## config.mk

```make
export PLATFORM = asap7
export DESIGN_NAME = tape_mem_arbiter
export DESIGN_NICKNAME = d
export VERILOG_FILES = /design/src/rtl/tape_mem_arbiter.sv
export SDC_FILE = /design/constraint.sdc
export NUM_CORES = 1
export LEC_CHECK = 0
export BUFFER_PORTS_ARGS = -buffer_cell BUFx4_ASAP7_75t_R
export CAP_MARGIN = 20
export CORE_MARGIN = 1.5
export CORE_UTILIZATION = 32
export CORNER = TC
export DETAILED_ROUTE_END_ITERATION = 8
export SETUP_SLACK_MARGIN = 10.0
export SLEW_MARGIN = 40
export SYNTH_ARGS = -nofsm -noshare
export SYNTH_HDL_FRONTEND = slang
export SYNTH_SLANG_ARGS = --single-unit
```

## constraint.sdc

```tcl
# times in ps, capacitances in fF
create_clock -name clk -period 470 [get_ports clk]
set_input_delay 47 -clock clk [delete_from_list [all_inputs] [get_ports clk]]
set_output_delay 47 -clock clk [all_outputs]
set_load 2 [all_outputs]
```

## src/rtl/tape_mem_arbiter.sv

```systemverilog
// Round-robin arbiter that lets the head/step unit (port 0) and the tape loader (port 1)
// share the single-port tape RAM, with exactly one access in flight at a time.
module tape_mem_arbiter #(
  parameter int unsigned DATA_WIDTH = 32,
  parameter int unsigned ADDR_SPACE = 14
) (
  input  logic                    clk,
  input  logic                    rst_n,
  input  logic [1:0]              req_valid,
  input  logic [1:0]              req_we,
  input  logic [2*ADDR_SPACE-1:0] req_addr,
  input  logic [2*DATA_WIDTH-1:0] req_wdata,
  output logic [1:0]              req_ready,
  output logic [1:0]              rsp_valid,
  output logic [DATA_WIDTH-1:0]   rsp_rdata,
  output logic [ADDR_SPACE-1:0]   ram_addr,
  output logic [DATA_WIDTH-1:0]   ram_d,
  output logic                    ram_we,
  input  logic [DATA_WIDTH-1:0]   ram_q
);

  typedef enum logic [1:0] {IDLE, ISSUE, CAPTURE, RESP} state_t;

  state_t                  state_q, state_d;
  logic                    ptr_q, ptr_d;
  logic                    win_q, win_d;
  logic [ADDR_SPACE-1:0]   addr_q, addr_d;
  logic [DATA_WIDTH-1:0]   wdata_q, wdata_d;
  logic                    we_q, we_d;
  logic [DATA_WIDTH-1:0]   rdata_q, rdata_d;
  logic                    sel;

  // Pointer only breaks ties; a lone requester always wins.
  assign sel = (req_valid == 2'b11) ? ptr_q : req_valid[1];

  always_comb begin
    state_d   = state_q;
    ptr_d     = ptr_q;
    win_d     = win_q;
    addr_d    = addr_q;
    wdata_d   = wdata_q;
    we_d      = 1'b0;
    rdata_d   = rdata_q;
    req_ready = '0;
    rsp_valid = '0;
    unique case (state_q)
      IDLE: begin
        if (|req_valid) begin
          req_ready[sel] = 1'b1;
          win_d          = sel;
          ptr_d          = ~sel;
          addr_d         = sel ? req_addr[2*ADDR_SPACE-1:ADDR_SPACE] : req_addr[ADDR_SPACE-1:0];
          wdata_d        = sel ? req_wdata[2*DATA_WIDTH-1:DATA_WIDTH] : req_wdata[DATA_WIDTH-1:0];
          we_d           = req_we[sel];
          state_d        = ISSUE;
        end
      end
      ISSUE: begin
        state_d = we_q ? RESP : CAPTURE;
      end
      CAPTURE: begin
        rdata_d = ram_q;
        state_d = RESP;
      end
      RESP: begin
        rsp_valid[win_q] = 1'b1;
        state_d          = IDLE;
      end
      default: state_d = IDLE;
    endcase
  end

  always_ff @(posedge clk or negedge rst_n) begin
    if (!rst_n) begin
      state_q <= IDLE;
      ptr_q   <= 1'b0;
      win_q   <= 1'b0;
      addr_q  <= '0;
      wdata_q <= '0;
      we_q    <= 1'b0;
      rdata_q <= '0;
    end else begin
      state_q <= state_d;
      ptr_q   <= ptr_d;
      win_q   <= win_d;
      addr_q  <= addr_d;
      wdata_q <= wdata_d;
      we_q    <= we_d;
      rdata_q <= rdata_d;
    end
  end

  assign ram_addr  = addr_q;
  assign ram_d     = wdata_q;
  assign ram_we    = we_q;
  assign rsp_rdata = rdata_q;

endmodule

```

Yosys cells after proc, flatten, opt, wreduce, memory -nomap -nowiden:

Cells that the tools add are included.

* shifts and indexed selects: 0
* $lt $le $gt $ge: 4
* multipliers: 0
* divide/modulo/power cells: 0
* reductions and logical operators: 5
* $add $sub $neg: 0
* equality and inequality tests: 5
* multiplexer cells: 17
* bitwise operators: 1

Operators by type and width (count)
* 32-bit 2-to-1 mux: 1
* 14-bit 2-to-1 mux: 1
* 1-bit 2-to-1 mux: 8
* 2-bit 2-to-1 mux: 4
* 2-bit case mux with 4 select lines: 1
* 2-bit equality test (second input constant): 3
* 1-bit by 2-bit < comparator with 1-bit output (second input constant): 2
* 1-bit demux with 1-bit select: 2
* 2-bit by 1-bit equality test with 1-bit output (second input constant): 1
* 1-bit greater-or-equal comparator (second input constant): 2
* 1-bit logical AND: 2
* 2-bit logical NOT: 1
* 2-bit != test (second input constant): 1
* 2-bit AND reduction: 1
* 2-bit OR reduction: 1
* 1-bit NOT: 1

* word-level logic and storage cells: 39
* register bits after elaboration: 83
* RAM bits: 0
* ROM bits: 0
* bits of input ports: 130
* memories kept: 0
* output and inout bits: 83
* latch bits: 0

Logic depth before layout (Yosys ltp):

Gate-level depths: netlist (run 1).

* depth in word-level cells: 8
* mapped depth: 5

Worst setup path before layout (run 1):

Ideal clock, no wire load.

* kind: register to output
* start point: register state_q[1]
* end point: output port req_ready[0]
* cell stages (with the launch flop): 5
* setup slack: 239.4 ps
* arrival time: 183.6 ps
* required time: 423.0 ps
* path buffers: 2
* path through: DFFASRHQNx1 > OA211x2 > BUFx6f > OA21x2 > BUFx6f

* cells in the longest elaborated chain, start to end: 2

RTL lines
* start: declaration: RTL line 24 `state_t state_q, state_d;`
* start signal: assignment: RTL line 83 `state_q <= state_d;`
* 2-bit logical NOT: RTL line 46 `unique case (state_q)`
* 2-bit 2-to-1 mux: RTL line 46
* end: declaration: RTL line 13 `output logic [1:0] req_ready,`

No other way between the ends.

Worst setup path after layout (run 1):

* start point: input port req_valid[1]
* end point: output port req_ready[0]

* cells in the longest elaborated chain, start to end: 8

RTL lines
* start: declaration: RTL line 9 `input logic [1:0] req_valid,`
* 2-bit equality test: RTL line 34 `assign sel = (req_valid == 2'b11) ? ptr_q : req_valid[1];`
* 1-bit 2-to-1 mux: RTL line 34
* 1-bit by 2-bit < comparator with 1-bit output (implied by the code) or 1-bit greater-or-equal comparator (tied branches): RTL line 49 `req_ready[sel] = 1'b1;`
* 1-bit logical AND (implied by the code): RTL line 49
* 1-bit 2-to-1 mux (implied by the code): RTL line 49
* 1-bit demux with 1-bit select: RTL line 49
* 2-bit 2-to-1 mux (*): RTL line 48 `if (|req_valid) begin`
* 2-bit 2-to-1 mux (*): RTL line 46

Every way passes the cells marked *; elsewhere a longest branch is shown, timed or not.

==> results.sh, run 1 <==
export IMPL_setup_worst_path_end_class="primary output"
export IMPL_avgSynthCellArea_um2=0.1467
export IMPL_final_antenna_net_count=0
export IMPL_port_buffers=212
export IMPL_fin_crit_ps=393.4
export IMPL_fin_crit_sh_pct=83.71
export IMPL_wirelength_mm=1.796
export IMPL_cts_resized=0
export IMPL_status="completed"
export IMPL_fill_cells=975
export IMPL_insertion_delay_ps=63
export IMPL_fin_worst_skew_ps=3.076
export IMPL_vias=5204
export IMPL_final_cell_area_um2=89.43
export IMPL_p_leak_nw=65.48
export IMPL_critical_path_arrival_ps=346
export IMPL_ir_worst_vdd_uv=2901
export IMPL_die_h_um=16.69
export IMPL_clockRootBuffer="BUFx4"
export IMPL_grtUsageTotal_pct=7.669
export IMPL_synth_area_top_cells="DFFASRHQNx1, AO221x1, INVx1"
export IMPL_initial_core_util_pct=32.53
export IMPL_rsz0062_at_grt="false"
export IMPL_crit_path_start_kind="primary input"
export IMPL_cts_setup_buffers=0
export IMPL_drc=0
export IMPL_whs_ps=4.331
export IMPL_syn_area_um2=60.00
export IMPL_wire_per_inst_um=2.256
export IMPL_finalSetupTns_ps=0
export IMPL_yosysSeqAreaShare_pct=52.44
export IMPL_clk_path_buf_depth=2
export IMPL_m3WireLength_um=812
export IMPL_via_per_inst=6.538
export IMPL_yosysUniqueCellTypes=20
export IMPL_htreeDepth=3
export IMPL_setup_viol_count_final=0
export IMPL_async_flop_share_pct=100.0
export IMPL_cts_tree="built"
export IMPL_dpl_instance_area_um2=87.07
export IMPL_yosysTopAreaCell="DFFASRHQNx1"
export IMPL_p_per_area_nw_per_um2=13300
export IMPL_fmax_mhz=2542
export IMPL_p_total_mw=1.190
export IMPL_multi_input_area_um2=21.97
export IMPL_dr_pass1_iters=4
export IMPL_m2_length_um=611
export IMPL_finalNetCount=823
export IMPL_fp_row_count=50
export IMPL_syn_to_final_growth_pct=49.06
export IMPL_place_congestion=0.5488
export IMPL_grt_overflow_total=0
export IMPL_num_antenna_cells=0
export IMPL_wl_m4_um=195
export IMPL_synth_seq_cells=83
export IMPL_synth_flop_cell="DFFASRHQNx1"
export IMPL_worst_pin_slew_ps=127.3
export IMPL_critPathKind="in -> out"
export IMPL_core_area_um2=184.4
export IMPL_grt_pass1_wl_mm=2.725
export IMPL_cts_sinks=83
export IMPL_die_x_um=16.69
export IMPL_drive_gt1_share_pct=39.94
export IMPL_grt_max_degree=63
export IMPL_dp_hpwl_mm=1.378
export IMPL_seq_area_um2=31.46
export IMPL_cts_buffers=9
export IMPL_netlist_instances=409
export IMPL_hold_viol=0
export IMPL_ios=213
export IMPL_die_area_um2=278.6
export IMPL_min_path_type="in -> async"
export IMPL_drt_iter0_markers=175
export IMPL_cp_required_ps=423
export IMPL_max_slew_margin_pct=60.21
export IMPL_critical_path_max_fanout=51
export IMPL_synth_top_area_share_pct=52.44
export IMPL_drv_cap=0
export IMPL_clk_pin_slew_ps=23
export IMPL_ys_warn_count=1
export IMPL_grt_pass1_vias=4920
export IMPL_finalMaxSlewViolations=0
## cell type report
class	count	share of cell area, %
Inverter	84	4.108
Tap cell	100	3.261
Clock buffer	13	1.810
Tie cell	83	4.059
Sequential cell	83	35.18
Clock inverter	1	0.09782
Timing Repair Buffer	227	26.92
Multi-Input combinational cell	205	24.57
## flip-flops by register name, indices dropped and copies added (netlist names)
register   count
ram_d         32
rsp_rdata     32
ram_addr      14
state_q        2
ptr_q          1
ram_we         1
win_q          1
## power breakdown
group          total, mW  switching, mW  leakage [nW]  internal [mW]
registers          0.389         0.0325          14.4          0.357
clock network      0.132         0.0679          2.13         0.0638
logic              0.668          0.320          49.0          0.348
## cell usage after synthesis, types with 2 or more instances
library cell  number
INVx1             84
DFFASRHQNx1       83
AND3x1            35
AO21x1            34
AND4x1            30
AO221x1           30
BUFx2             29
NAND2x1           18
OA21x2            17
OAI21x1           17
OA22x2            16
BUFx3              5
AND2x2             2
BUFx6f             2
OR3x1              2
## final timing paths
kind | start | cells after the start | slack, ps | endpoint
max in group asynchronous | rst_n | 3 | 387 | ram_d[7]
min reg2reg | ptr_q | 1 | 65 | ptr_q
max reg2reg | state_q[1] | 6 | 170 | ram_d[23]
min in group clk | req_we[1] | 2 | 9 | ram_we
min | rst_n | 2 | 4 | rsp_rdata[20]
max | req_valid[1] | 4 | 77 | req_ready[0]
## per-stage QoR
stage | utilization (%) | setup slack [ps] | instances
2_1_floorplan | - | 239.4 | 491
3_3_place_gp | 46.48 | 83.97 | 772
5_1_grt | 48.49 | 52.81 | 796
4_1_cts | 48.17 | 83.64 | 794
3_5_place_dp | 47.21 | 83.93 | 779
6_report | 48.49 | 76.57 | 796
## worst max-delay path, cell delays in order
cell and delay [ps]:
BUFx4 56, INVx1 87, OA21x2 86, BUFx4 50
## placed cells by master, fill, tap and decap left out
master / n
NAND2x1: 18
BUFx12f: 1
AND2x2: 2
TIEHIx1: 83
AO21x1: 34
AND3x1: 35
BUFx3: 5
XOR2x2: 1
OA211x2: 1
OA22x2: 16
AND4x1: 30
AO221x1: 30
BUFx2: 1
OAI21x1: 17
AOI21x1: 1
BUFx6f: 4
BUFx8: 4
OR3x1: 2
BUFx4: 221
OA21x2: 17
INVx1: 84
BUFx4f: 1
INVx4: 1
AO22x1: 1
DFFASRHQNx1: 83
BUFx16f: 3
## per-layer routing
| metal | share of wire, % | GRT usage [%] |
|---|---|---|
| M7 | 0 | 0 |
| M6 | 0 | 0 |
| M5 | 9.8 | 4.929 |
| M4 | 11 | 3.295 |
| M3 | 45 | 14.30 |
| M2 | 34 | 15.43 |
## what timing repair did
item	4_1_cts	5_1_grt
endpoints found under the setup margin	0	0
hold buffers	1	0
hold endpoints to repair	23	0
## logic make-up (layout without fill, tap and decap cells)
kind of cell	Yosys count	after routing	share of synthesized area (%)
buf+inv	120	325	10.86
xor+xnor	1	1	0.2673
other cells	1	83	0.07290
compound gates	117	117	22.94
simple gates	87	87	13.41
flops	83	83	52.44
Note: power is estimated with default switching activity, not from simulation.
==> run 2, diff against run 1 <==
==> constraint.sdc (replaced) <==
# times in ps, capacitances in fF
create_clock -name clk -period 360 [get_ports clk]
set_input_delay 36 -clock clk [delete_from_list [all_inputs] [get_ports clk]]
set_output_delay 36 -clock clk [all_outputs]
set_load 2 [all_outputs]
==> results.sh, run 2 (synthesis gave the netlist of run 1 again) <==
export IMPL_fill_cells=948
export IMPL_reg2reg_depth=4
export IMPL_r2r_slack_ps=80
export IMPL_fin_crit_sh_pct=88.69
export IMPL_mostFrequentLayoutCells="BUFx4, INVx1, DFFASRHQNx1, TIEHIx1, BUFx2"
export IMPL_initial_core_util_pct=32.53
export IMPL_cts_resized=0
export IMPL_final_antenna_net_count=0
export IMPL_grtUsageTotal_pct=7.614
export IMPL_worst_slack_ps=40.70
export IMPL_p_total_mw=1.576
export IMPL_cp_required_ps=324
export IMPL_cts_tree="built"
export IMPL_grt_overflow_total=0
export IMPL_vias=5378
export IMPL_crit_start="state_q[1]"
export IMPL_critPathKind="reg -> out"
export IMPL_p_leak_nw=68.65
export IMPL_core_area_um2=184.4
export IMPL_wire_per_inst_um=2.187
export IMPL_fmax_mhz=3132
export IMPL_drc=0
export IMPL_syn_to_final_growth_pct=54.19
export IMPL_dpl_instance_area_um2=87.01
export IMPL_fin_crit_ps=319.3
export IMPL_r2r_end="rsp_rdata[2]"
export IMPL_worst_r2r_startpoint="state_q[0]"
export IMPL_clk_path_buf_depth=2
export IMPL_worst_pin_slew_ps=117.3
export IMPL_drt_iter0_markers=171
export IMPL_grt_max_degree=63
export IMPL_critical_path_arrival_ps=283
export IMPL_final_cell_area_um2=92.51
export IMPL_num_antenna_cells=0
export IMPL_p_per_area_nw_per_um2=17040
export IMPL_wirelength_mm=1.824
export IMPL_fp_row_count=50
export IMPL_die_h_um=16.69
export IMPL_via_per_inst=6.448
export IMPL_port_buffers=212
export IMPL_crit_path_start_kind="register"
export IMPL_final_util_pct=50.16
export IMPL_insertion_delay_ps=64
export IMPL_clockRootBuffer="BUFx4"
export IMPL_dr_pass1_iters=4
export IMPL_status="completed"
export IMPL_cts_setup_buffers=0
export IMPL_place_congestion=0.5479
export IMPL_finalSetupTns_ps=0
export IMPL_max_slew_margin_pct=63.35
export IMPL_worstHoldPathCells=3
export IMPL_ir_worst_vdd_uv=3258
export IMPL_die_area_um2=278.6
export IMPL_place_inst=778
export IMPL_ios=213
export IMPL_grt_pass1_vias=4991
export IMPL_grt_pass1_wl_mm=2.717
export IMPL_drv_cap=0
export IMPL_finalNetCount=859
export IMPL_place_worst_setup_slack_ps=63.87
export IMPL_setup_viol_count_final=0
export IMPL_dp_hpwl_mm=1.362
export IMPL_multi_input_area_um2=22.07
export IMPL_seq_area_um2=31.46
export IMPL_fin_worst_skew_ps=3.426
export IMPL_cts_sinks=83
export IMPL_rsz0062_at_grt="false"
export IMPL_whs_ps=8.687
export IMPL_htreeDepth=3
export IMPL_setup_worst_path_end_class="primary output"
export IMPL_clk_pin_slew_ps=25
export IMPL_finalMaxSlewViolations=0
export IMPL_drive_gt1_share_pct=43.05
export IMPL_final_common_cell="BUFx4"
export IMPL_layout_cells_non_filler=834
export IMPL_hold_viol=0
export IMPL_critical_path_max_fanout=16
export IMPL_cts_buffers=9
export IMPL_min_path_type="in -> reg"
export IMPL_die_x_um=16.69
export IMPL_cp_endpoint="req_ready[0]"
## run 2: cell types whose count changed in the layout (fill, tap and decap cells not counted), sizes merged
cell / change
INV: +1
BUF: +36
OA21: +1
## run 2: per-layer routing
metal | vias to the layer above | part of all wire [%] | routed length [µm] | track usage (%)
M7 | - | 0 | 0 | 0
M6 | 0 | 0 | 0 | 0
M5 | 0 | 7.7 | 141 | 3.937
M4 | 143 | 11 | 200 | 3.295
M3 | 388 | 46 | 840 | 14.25
M2 | 2887 | 35 | 641 | 16.09
M1 | 1960 | - | - | -
## run 2: report_power, final
part           total (mW)  internal, mW  leakage, nW  switching [mW]
Combinational       0.879         0.457         51.8           0.423
Clock               0.188        0.0941         2.48          0.0940
Sequential          0.509         0.466         14.4          0.0431
## run 2: timing repair
| item | CTS | global route |
|---|---|---|
| hold buffers | 35 | 0 |
| setup endpoints to repair | 0 | 1 |
| hold endpoints to repair | 44 | 0 |
## run 2: worst min path at each step
stage	slack, ps	from	to
after floorplan	15	rst_n	ptr_q
after global placement	64	ptr_q	ptr_q
after detailed placement	44	rst_n	rsp_rdata[20]
after CTS	6	ram_q[28]	rsp_rdata[28]
after global routing	3	ram_q[27]	rsp_rdata[27]
final	9	ram_q[22]	rsp_rdata[22]
## run 2: final cells by class
type | instances | share of cell area (%)
sequential | 83 | 34.01
timing repair buffer | 262 | 28.98
multi-input combinational | 206 | 23.86
inverter | 84 | 3.972
tie | 83 | 3.924
tap | 100 | 3.152
clock buffer | 14 | 1.923
clock inverter | 2 | 0.1734
## run 2: critical path, stage by stage, from the launching register on
cell and delay [ps]:
DFFASRHQNx1 80, OA211x2 54, OA21x2 40, BUFx4 42
==> run 3, diff against run 2 <==
--- a/config.mk
+++ b/config.mk
@@ -8,9 +8,10 @@
 export BUFFER_PORTS_ARGS = -buffer_cell BUFx4_ASAP7_75t_R
 export CAP_MARGIN = 20
 export CORE_MARGIN = 1.5
-export CORE_UTILIZATION = 32
+export CORE_UTILIZATION = 44
 export CORNER = TC
 export DETAILED_ROUTE_END_ITERATION = 8
+export PLACE_DENSITY = 0.78
 export SETUP_SLACK_MARGIN = 10.0
 export SLEW_MARGIN = 40
 export SYNTH_ARGS = -nofsm -noshare
==> results.sh, run 3 (synthesis gave the netlist of run 1 again) <==
export IMPL_netSwitchingFraction_pct=35.65
export IMPL_finalNetCount=857
export IMPL_fmax_mhz=2960
export IMPL_worstHoldPathCells=3
export IMPL_p_total_mw=1.556
export IMPL_cts_buffers=9
export IMPL_seq_power_share_pct=32.7
export IMPL_worst_r2r_startpoint="state_q[1]"
export IMPL_final_antenna_net_count=0
export IMPL_critical_path_max_fanout=32
export IMPL_clockRootBuffer="BUFx4"
export IMPL_cp_buffers_inverters=1
export IMPL_reg2reg_depth=6
export IMPL_clk_pin_slew_ps=25
export IMPL_critical_path_arrival_ps=302
export IMPL_die_area_um2=215.4
export IMPL_grt_overflow_total=0
export IMPL_cts_sinks=83
export IMPL_crit_path_max_incr_delay_ps=79
export IMPL_htreeDepth=3
export IMPL_cp_required_ps=324
export IMPL_wl_m4_um=254
export IMPL_grt_max_degree=84
export IMPL_ir_worst_vdd_uv=5665
export IMPL_wire_per_inst_um=2.143
export IMPL_r2r_end="ram_d[24]"
export IMPL_cts_resized=0
export IMPL_critPathKind="reg -> out"
export IMPL_core_area_um2=132.3
export IMPL_internal_power_mw=1.001
export IMPL_final_common_cell="BUFx4"
export IMPL_drv_cap=0
export IMPL_status="completed"
export IMPL_fin_crit_ps=337.8
export IMPL_grtUsageTotal_pct=9.495
export IMPL_crit_path_start_kind="register"
export IMPL_grt_pass1_wl_mm=2.582
export IMPL_drt_iter0_markers=274
export IMPL_min_path_type="in -> reg"
export IMPL_worst_path_stages=3
export IMPL_vias=5360
export IMPL_clk_path_buf_depth=2
export IMPL_dr_pass1_iters=4
export IMPL_drive_gt1_share_pct=42.90
export IMPL_switchingPower_mw=0.5548
export IMPL_drc=0
export IMPL_hp_start="ram_q[31]"
export IMPL_max_slew_margin_pct=63.23
export IMPL_setup_worst_path_end_class="primary output"
export IMPL_fin_crit_sh_pct=93.84
export IMPL_die_h_um=14.68
export IMPL_clkPwrFrac_pct=11.2
export IMPL_hold_viol=0
export IMPL_ios=213
export IMPL_wirelength_mm=1.749
export IMPL_worst_pin_slew_ps=117.7
export IMPL_mostFrequentLayoutCells="BUFx4, INVx1, DFFASRHQNx1, TIEHIx1, BUFx2"
export IMPL_path_cells="OA211x2 > OA21x2 > BUFx4"
export IMPL_cp_top_family="compound AO/OA/AOI/OAI gates"
export IMPL_grt_pass1_vias=5096
export IMPL_finalSetupTns_ps=0
export IMPL_r2r_slack_ps=62
export IMPL_whs_endpoint="rsp_rdata[31]"
export IMPL_p_leak_nw=67.68
export IMPL_finalMaxSlewViolations=0
export IMPL_via_per_inst=6.569
export IMPL_fin_worst_skew_ps=3.698
export IMPL_syn_to_final_growth_pct=52.39
export IMPL_pwr_share_comb_pct=56.1
export IMPL_initial_core_util_pct=45.36
export IMPL_num_antenna_cells=0
export IMPL_p_per_area_nw_per_um2=17020
export IMPL_setup_viol_count_final=0
export IMPL_insertion_delay_ps=64
export IMPL_cts_tree="built"
export IMPL_maxUsedRoutingLayer="M5"
export IMPL_die_x_um=14.68
export IMPL_slowest_stage="DFFASRHQNx1"
export IMPL_fp_row_count=42
export IMPL_dp_hpwl_mm=1.282
export IMPL_rsz0062_at_grt="false"
export IMPL_place_congestion=0.5502
export IMPL_m3WireLength_um=760
export IMPL_port_buffers=212
export IMPL_m2_length_um=574
[run 3: changes by cell type in the layout (fill, tap and decap cells not counted)]
cell     before  now
BUFx3         7    8
OA21x2       18   17
BUFx8         1    2
INVx3         1    2
BUFx16f       5    4
BUFx4f        1    0
BUFx10        3    1
[run 3: cell type report]
type / instances / area (µm²)
well taps: 84 / 2.449
tie cells: 83 / 3.630
multi-input cells: 205 / 21.97
inverters: 84 / 3.674
clock buffers: 13 / 1.545
clock inverters: 3 / 0.2333
flip-flops and latches: 83 / 31.46
repair buffers: 261 / 26.46
fillers: 649 / 40.84
[run 3: worst max-delay path by stage]
stage,startpoint,to,slack [ps]
final,state_q[1],req_ready[0],22
after global routing,state_q[1],req_ready[0],12
after detailed placement,req_valid[1],ram_addr[2],41
after global placement,req_valid[1],ram_d[1],50
after floorplan,state_q[1],ram_addr[13],134
after CTS,state_q[1],req_ready[0],21
[run 3: worst register-to-register path, stage by stage, from the launching register on]
cell,delay [ps]
DFFASRHQNx1,79
OA211x2,51
BUFx3,31
BUFx16f,32
BUFx16f,47
OAI21x1,18
OA22x2,26
[run 3: metrics by stage]
stage               util (%)  cells  hold WS [ps]  worst slack [ps]  area (µm²)
floorplan                  -    491         14.84             134.1       63.58
global placement       64.66    759         63.86             49.53       85.53
detailed placement     64.66    759         64.28             40.96       85.53
CTS                    67.60    804       0.06795             21.25       89.42
global route           69.12    816         5.312             11.91       91.43
finish                 69.12    816         9.246             22.17       91.43
[run 3: power by group through the flow]
stage / Clock [mW] / Sequential (mW) / Combinational [mW]
2_1_floorplan: 0 / 0.512 / 0.539
3_3_place_gp: 0 / 0.517 / 0.834
3_5_place_dp: 0 / 0.518 / 0.843
4_1_cts: 0.177 / 0.510 / 0.852
5_1_grt: 0.184 / 0.516 / 0.913
6_report: 0.174 / 0.509 / 0.872
[run 3: timing repair]
item                                    CTS  global route
hold endpoints to repair                 28            28
hold buffers                             29             6
endpoints found under the setup margin    0             0
setup buffers                             0             0
[run 3: layer usage]
layer | up-vias | track usage, %
M1 | 1954 | -
M2 | 2831 | 19.69
M3 | 446 | 17.31
M4 | 129 | 4.892
M5 | 0 | 5.228
M6 | 0 | 0
M7 | - | 0
